$ cat src/rtl/dbn_hidden_sampler_pkg.sv
// Shared definitions for the DBN hidden-unit sampler: FSM state encoding,
// lane geometry, PLAN sigmoid breakpoints/offsets (Q.8 input, Q0.16 output),
// LFSR parameters and two small arithmetic helpers.
package dbn_pkg;

  localparam int NUM_N  = 16;
  localparam int SUM_W  = 32;
  localparam int FRAC_W = 8;
  localparam int PROB_W = 16;
  localparam int CNT_W  = $clog2(NUM_N);

  typedef enum logic [1:0] {
    IDLE = 2'd0,
    BIAS = 2'd1,
    EVAL = 2'd2,
    DONE = 2'd3
  } state_e;

  // PLAN breakpoints on |x| (Q.8) and the offsets of each linear segment.
  localparam int PLAN_BP_LO   = 256;
  localparam int PLAN_BP_MID  = 608;
  localparam int PLAN_BP_HI   = 1280;
  localparam int PLAN_OFF_LO  = 32768;
  localparam int PLAN_OFF_MID = 40960;
  localparam int PLAN_OFF_HI  = 55296;

  localparam logic [PROB_W-1:0] PROB_HALF = 16'h8000;

  localparam int                LFSR_W    = 16;
  localparam logic [LFSR_W-1:0] LFSR_MASK = 16'hB400;

  localparam logic signed [SUM_W-1:0] SUM_MAX = 32'sh7FFF_FFFF;
  localparam logic signed [SUM_W-1:0] SUM_MIN = 32'sh8000_0000;

  // Signed add clamped to the 32-bit range.
  function automatic logic signed [SUM_W-1:0] sat_add(input logic signed [SUM_W-1:0] a,
                                                     input logic signed [SUM_W-1:0] b);
    logic [SUM_W:0] s;
    s = {a[SUM_W-1], a} + {b[SUM_W-1], b};
    if (s[SUM_W] != s[SUM_W-1]) return s[SUM_W] ? SUM_MIN : SUM_MAX;
    return s[SUM_W-1:0];
  endfunction

  // Galois step: shift right, fold the mask in when a one falls out.
  function automatic logic [LFSR_W-1:0] lfsr_step(input logic [LFSR_W-1:0] v);
    return v[0] ? ((v >> 1) ^ LFSR_MASK) : (v >> 1);
  endfunction

endpackage

$ cat src/rtl/dbn_hidden_sampler_plan_sigmoid.sv
// plan_sigmoid: combinational PLAN approximation of the logistic function.
// Ports:
//   x    in  signed [31:0]  pre-activation, Q24.8
//   prob out [15:0]         sigmoid(x), unsigned Q0.16
module plan_sigmoid
  import dbn_pkg::*;
(
  input  logic signed [SUM_W-1:0]  x,
  output logic        [PROB_W-1:0] prob
);

  logic [SUM_W-1:0]  a;
  logic [PROB_W:0]   t;
  logic [PROB_W-1:0] y;

  // |x|; the most negative value has no positive twin, so clamp it.
  assign a = !x[SUM_W-1]  ? x :
             (x == SUM_MIN) ? SUM_MAX : SUM_W'(-x);

  // Each segment only needs the low bits of a that can be set below its
  // upper breakpoint; t carries one extra bit so the top segment can clamp.
  always_comb begin
    t = '0;
    if (a >= SUM_W'(PLAN_BP_HI))
      t = 17'h0_FFFF;
    else if (a >= SUM_W'(PLAN_BP_MID))
      t = {3'b0, a[10:0], 3'b0} + 17'(PLAN_OFF_HI);
    else if (a >= SUM_W'(PLAN_BP_LO))
      t = {2'b0, a[9:0], 5'b0} + 17'(PLAN_OFF_MID);
    else
      t = {3'b0, a[7:0], 6'b0} + 17'(PLAN_OFF_LO);
    y = t[PROB_W] ? 16'hFFFF : t[PROB_W-1:0];
  end

  // sigmoid(-x) = 1 - sigmoid(x); 0xFFFF - y is a bitwise inversion.
  assign prob = x[SUM_W-1] ? ~y : y;

endmodule

$ cat src/rtl/dbn_hidden_sampler.sv
// dbn_hidden_sampler: adds a per-lane bias to a 16-lane accumulated sum,
// applies the PLAN sigmoid one neuron per cycle and emits binary hidden
// units (threshold or LFSR-stochastic) plus the probability vector.
// Ports:
//   clk, rst              clock, synchronous active-high reset
//   in_valid / in_ready   input handshake for sum_in, bias_in, sample_en
//   sum_in, bias_in       16 x 32b signed Q.8 lanes, lane k at [32k+31:32k]
//   sample_en             1 = stochastic, 0 = threshold at 0x8000
//   out_valid / out_ready output handshake; outputs held while waiting
//   hidden_out            bit k = hidden unit k
//   prob_out              16 x 16b Q0.16, lane k at [16k+15:16k]
module dbn_hidden_sampler
  import dbn_pkg::*;
#(
  parameter logic [LFSR_W-1:0] LFSR_SEED = 16'hACE1
) (
  input  logic                    clk,
  input  logic                    rst,
  input  logic                    in_valid,
  output logic                    in_ready,
  input  logic [NUM_N*SUM_W-1:0]  sum_in,
  input  logic [NUM_N*SUM_W-1:0]  bias_in,
  input  logic                    sample_en,
  output logic                    out_valid,
  input  logic                    out_ready,
  output logic [NUM_N-1:0]        hidden_out,
  output logic [NUM_N*PROB_W-1:0] prob_out
);

  state_e                   state_q, state_d;
  logic [CNT_W-1:0]         cnt_q, cnt_d;
  logic [LFSR_W-1:0]        lfsr_q, lfsr_d;
  logic                     sample_en_q, sample_en_d;
  logic [NUM_N-1:0]         hidden_q, hidden_d;
  logic [NUM_N*PROB_W-1:0]  prob_q, prob_d;
  logic signed [SUM_W-1:0]  acc_q  [NUM_N];
  logic signed [SUM_W-1:0]  acc_d  [NUM_N];
  logic signed [SUM_W-1:0]  bias_q [NUM_N];
  logic signed [SUM_W-1:0]  bias_d [NUM_N];

  logic signed [SUM_W-1:0]  x_sel;
  logic [PROB_W-1:0]        prob_k;
  logic                     hid_k;

  // One sigmoid shared by all lanes, steered by the neuron counter.
  assign x_sel = acc_q[cnt_q];

  plan_sigmoid u_plan_sigmoid (
    .x    (x_sel),
    .prob (prob_k)
  );

  assign hid_k = sample_en_q ? (prob_k >= lfsr_q) : (prob_k >= PROB_HALF);

  always_comb begin
    // NOTE: every variable gets its hold value first so no path leaves it
    // unassigned, which would otherwise infer a latch.
    state_d     = state_q;
    cnt_d       = cnt_q;
    lfsr_d      = lfsr_q;
    sample_en_d = sample_en_q;
    hidden_d    = hidden_q;
    prob_d      = prob_q;
    acc_d       = acc_q;
    bias_d      = bias_q;

    unique case (state_q)
      IDLE: begin
        if (in_valid) begin
          for (int k = 0; k < NUM_N; k++) begin
            acc_d[k]  = sum_in[k*SUM_W +: SUM_W];
            bias_d[k] = bias_in[k*SUM_W +: SUM_W];
          end
          sample_en_d = sample_en;
          cnt_d       = '0;
          state_d     = BIAS;
        end
      end
      BIAS: begin
        // The biased value overwrites the sum in place.
        for (int k = 0; k < NUM_N; k++) acc_d[k] = sat_add(acc_q[k], bias_q[k]);
        state_d = EVAL;
      end
      EVAL: begin
        hidden_d[cnt_q]                 = hid_k;
        prob_d[cnt_q*PROB_W +: PROB_W]  = prob_k;
        lfsr_d                          = lfsr_step(lfsr_q);
        cnt_d                           = cnt_q + CNT_W'(1);
        if (cnt_q == CNT_W'(NUM_N - 1)) state_d = DONE;
      end
      DONE: begin
        if (out_ready) state_d = IDLE;
      end
      default: state_d = IDLE;
    endcase
  end

  // NOTE: sequential state uses non-blocking assignments so every flop
  // samples its _d value from before the edge, independent of block order.
  always_ff @(posedge clk) begin
    if (rst) begin
      state_q     <= IDLE;
      cnt_q       <= '0;
      lfsr_q      <= LFSR_SEED;
      sample_en_q <= 1'b0;
      hidden_q    <= '0;
      prob_q      <= '0;
    end else begin
      state_q     <= state_d;
      cnt_q       <= cnt_d;
      lfsr_q      <= lfsr_d;
      sample_en_q <= sample_en_d;
      hidden_q    <= hidden_d;
      prob_q      <= prob_d;
    end
  end

  // NOTE: the lane storage is deliberately not reset; it is always written
  // on accept before it is read, so a reset would only add fan-out.
  always_ff @(posedge clk) begin
    acc_q  <= acc_d;
    bias_q <= bias_d;
  end

  assign in_ready   = (state_q == IDLE);
  assign out_valid  = (state_q == DONE);
  assign hidden_out = hidden_q;
  assign prob_out   = prob_q;

endmodule

$ cat config.mk
export PLATFORM = asap7
export DESIGN_NAME = dbn_hidden_sampler
export DESIGN_NICKNAME = d
export VERILOG_FILES = /design/src/rtl/dbn_hidden_sampler_pkg.sv /design/src/rtl/dbn_hidden_sampler_plan_sigmoid.sv /design/src/rtl/dbn_hidden_sampler.sv
export SDC_FILE = /design/constraint.sdc
export NUM_CORES = 2
export LEC_CHECK = 0
export BUFFER_PORTS_ARGS = -buffer_cell BUFx3_ASAP7_75t_R
export CORE_ASPECT_RATIO = 0.7
export CORE_MARGIN = 1.2
export CORE_UTILIZATION = 60
export CORNER = TC
export DETAILED_ROUTE_END_ITERATION = 8
export PLACE_DENSITY_LB_ADDON = 0.12
export SLEW_MARGIN = 20
export SYNTH_ARGS = -nofsm -noshare
export SYNTH_HDL_FRONTEND = slang
export SYNTH_HIERARCHICAL = 1
export SYNTH_MINIMUM_KEEP_SIZE = 0
export SYNTH_SLANG_ARGS = --single-unit
$ cat constraint.sdc
# times in ps, capacitances in fF
create_clock -name clk -period 2530 [get_ports clk]
set_input_delay 506 -clock clk [delete_from_list [all_inputs] [get_ports clk]]
set_output_delay 506 -clock clk [all_outputs]
set_load 10 [all_outputs]
==> flow_summary.toml <==
[clock_tree]
cts-htree-levels = 3
cts_made_buffers = 71
cts_tree = "built"
postCtsHoldBufs = 0
cts_root_buf = "BUFx16f"
clk_latency_ps = 111
clock_path_buffers = 3
cts_resized = 0
clkTransAtPathRegs_ps = 20
postCtsSetupRepairBufs = 0
clock-sinks = 1319

[logic_synthesis]
synth_comb_area_leader = "compound AO/OA/AOI/OAI gates"
yosysSeqAreaShare = 0.2734
synthXorXnorAreaFrac = 0.1157
synthSimpleGateAreaFrac = 0.1984
ys.flop_type = "DFFHQNx1"
synth_compound_area_frac = 0.2875
synthesis.area_um2 = 1407
postSynthAreaPerCell_um2 = 0.1217
synth_cell_types = 48
async_flop_share = 0
synth-seq-cells = 1319
syn_nets = 12620
yosysWarnings = 33
yosys.area_share.adder = 0.05119
syn-instance-count = 11560

[timing]
finalCritPeriodShare = 0.5380
tightest_slew_ps = 284.5
grt_setup_unrepaired = "false"
maxSlewViolCount = 0
clock.fmax_mhz = 734.7
slew-limit-headroom = 0.1108
hold_ws_ps = 53.35
fin_setup_tns_ps = 0
hold_viol = 0
setup_ws_ps = 1169
fin_skew_ps = 15.21
fin_crit_ps = 1361
setup_viol = 0

[placed_design]
pre_cts_ws_ps = 1193
io_buffers = 1302
globalplace.congestion = 0.6786
hpwl_um = 36220
place_area_um2 = 1481
dpl.cell_count = 12560

[power]
ir_drop_mv = 1.418
swShare = 0.4110
powerDensity_nw_per_um2 = 2918
finalPower_mw = 4.464
power.leakage_nw = 1340
pwr-share-seq = 0.274
p_int_mw = 2.628
p_comb_frac = 0.594
p_switching_mw = 1.835
clkPwrFrac = 0.131

[finish]
final_cell_area_um2 = 1530
seq_area_um2 = 384.7
final_nets = 13260
area_growth_pct = 8.747
fill_cells = 12100
multi_input_area_um2 = 918.3
utilization = 0.6581
fin_cells = 12710
insertedDiodeCount = 0
drive_above_1_share = 0.4438

[worst_setup_path]
endpoint_kind = "flop"
critPathLaunchType = "flop"
cp_max_fo = 96
criticalPathCategory = "reg2reg"
crit_required_ps = 2627
arrival_ps = 1458

[floorplan]
die_h_um = 42.91
fp-row-count = 149
die_area_um2 = 2586
num_io_pins = 1303
core_area_um2 = 2324
die_width_um = 60.27
initial_core_util = 0.6052

[global_route]
grt_pass1_wl_um = 62910
grt_overflow_total = 0
grt_max_degree = 211
grt_util_all_layers = 0.1994
grt_pass1_vias = 97130

[drt]
ant_nets = 0
drt_iter0_drc = 3279
routedWlPerCell_um = 3.593
avgViaCountPerCell = 9.027
drc = 0
vias = 114700
wl_um = 45650
drt_first_pass_iters = 5

[job]
drv_cap = 0

[outcome]
outcome = "completed"

[worst_hold_path]
hold_class = "reg2reg"
area by class of cell:
class	instances	share of cell area
clock inverters	30	0.002707
well taps	449	0.008558
multi-input cells	8406	0.6003
inverters	1025	0.02939
clock buffers	101	0.02477
flip-flops and latches	1319	0.2515
repair buffers	1375	0.08282
worst max-delay path: stages, from the launching register on:
cell	delay (ps)
DFFHQNx3	115
INVx3	66
BUFx3	68
OA211x2	97
AO21x1	25
AO21x1	24
AO21x1	22
BUFx3	50
INVx1	24
BUFx3	51
OR4x1	28
OR3x1	70
AND4x1	51
AND5x1	38
AND4x2	63
AND3x1	77
NOR2x1	35
AO21x1	29
AO21x1	70
AO222x2	63
AO21x1	23
AO21x1	21
AO22x1	26
AO21x1	55
OA211x2	53
power groups by stage:
| stage | Clock, mW | Combinational, mW | Sequential (mW) |
|---|---|---|---|
| floorplan | 0 | 2.41 | 1.09 |
| global placement | 0 | 2.57 | 1.23 |
| detailed placement | 0 | 2.59 | 1.24 |
| CTS | 0.583 | 2.60 | 1.22 |
| global route | 0.601 | 2.73 | 1.23 |
| finish | 0.586 | 2.65 | 1.22 |
final timing paths:
check	startpoint	end	slack, ps	cells after the start
setup / recovery	cnt_q[0]	hidden_out[14]	1169	24
hold / removal	acc_q[31]	acc_q[31]	53	1
setup reg to reg	cnt_q[0]	hidden_out[14]	1169	24
hold reg to reg	acc_q[31]	acc_q[31]	53	1
layer usage:
layer  global-route usage  up-vias  routed length, um  part of all wire
M1                      -    41040                  -                 -
M7               0.001402        -                 39           0.00085
M2                 0.4373    61310              14810              0.32
M3                 0.3570    10590              19410              0.43
M4                 0.1166     1687               8368              0.18
M6               0.002514        8                 97            0.0021
M5                0.07492       54               2927             0.064
cell usage after synthesis (25+ instances only):
cell      number  share of area
AO211x2       29         0.0048
FAx1          32         0.0046
DFFHQNx1    1319           0.27
AND3x1       213          0.013
AO221x1       82         0.0085
AO21x1      1581          0.098
MAJx2        499          0.047
AND4x1       117         0.0085
OA211x2      989          0.082
AO32x1        25         0.0021
OAI22x1       36         0.0037
OR4x1         93         0.0067
XNOR2x2      441          0.050
AOI21x1       69         0.0057
OA21x2       520          0.038
INVx1       1025          0.032
BUFx2        795          0.041
NAND3x1       25         0.0029
OR5x1         25         0.0021
OR3x1        277          0.017
AND2x2       333          0.021
XOR2x2       564          0.064
NAND2x1      866          0.054
OR2x2        430          0.027
AOI22x1       29         0.0030
AO22x1        71         0.0066
OAI21x1      149          0.012
NOR2x1       703          0.044
OA31x2        37         0.0058
AOI211x1      48         0.0060
OA22x2        29         0.0030
state kept, by name, indices dropped and copies added (netlist names):
signal / cells
bias_q: 512
state_q: 2
cnt_q: 4
prob_out: 256
sample_en_q: 1
hidden_out: 16
lfsr_q: 16
acc_q: 512
layout by cell type, fill, tap and decap left out, types with 82 or more instances in the layout:
cell type  count
AO221x1       82
MAJx2        499
AND4x1       117
NOR2x1       703
AND3x1       212
INVx1       1021
NAND2x1      866
OA211x2      989
DFFHQNx1    1314
AO21x1      1581
XOR2x2       564
BUFx24        90
OA21x2       520
OR3x1        277
OR2x2        430
AND2x2       333
BUFx3       1339
OAI21x1      149
OR4x1         93
XNOR2x2      441
cell families after synthesis:
logic type                 Yosys count
AOI/OAI and AO/OA                 3751
xor gates and xnor gates          1014
adders and majority gates          531
buffers and inverters             1830
DFF                               1319
and+or+nand+nor                   3110
(Power assumes the default switching activity.)
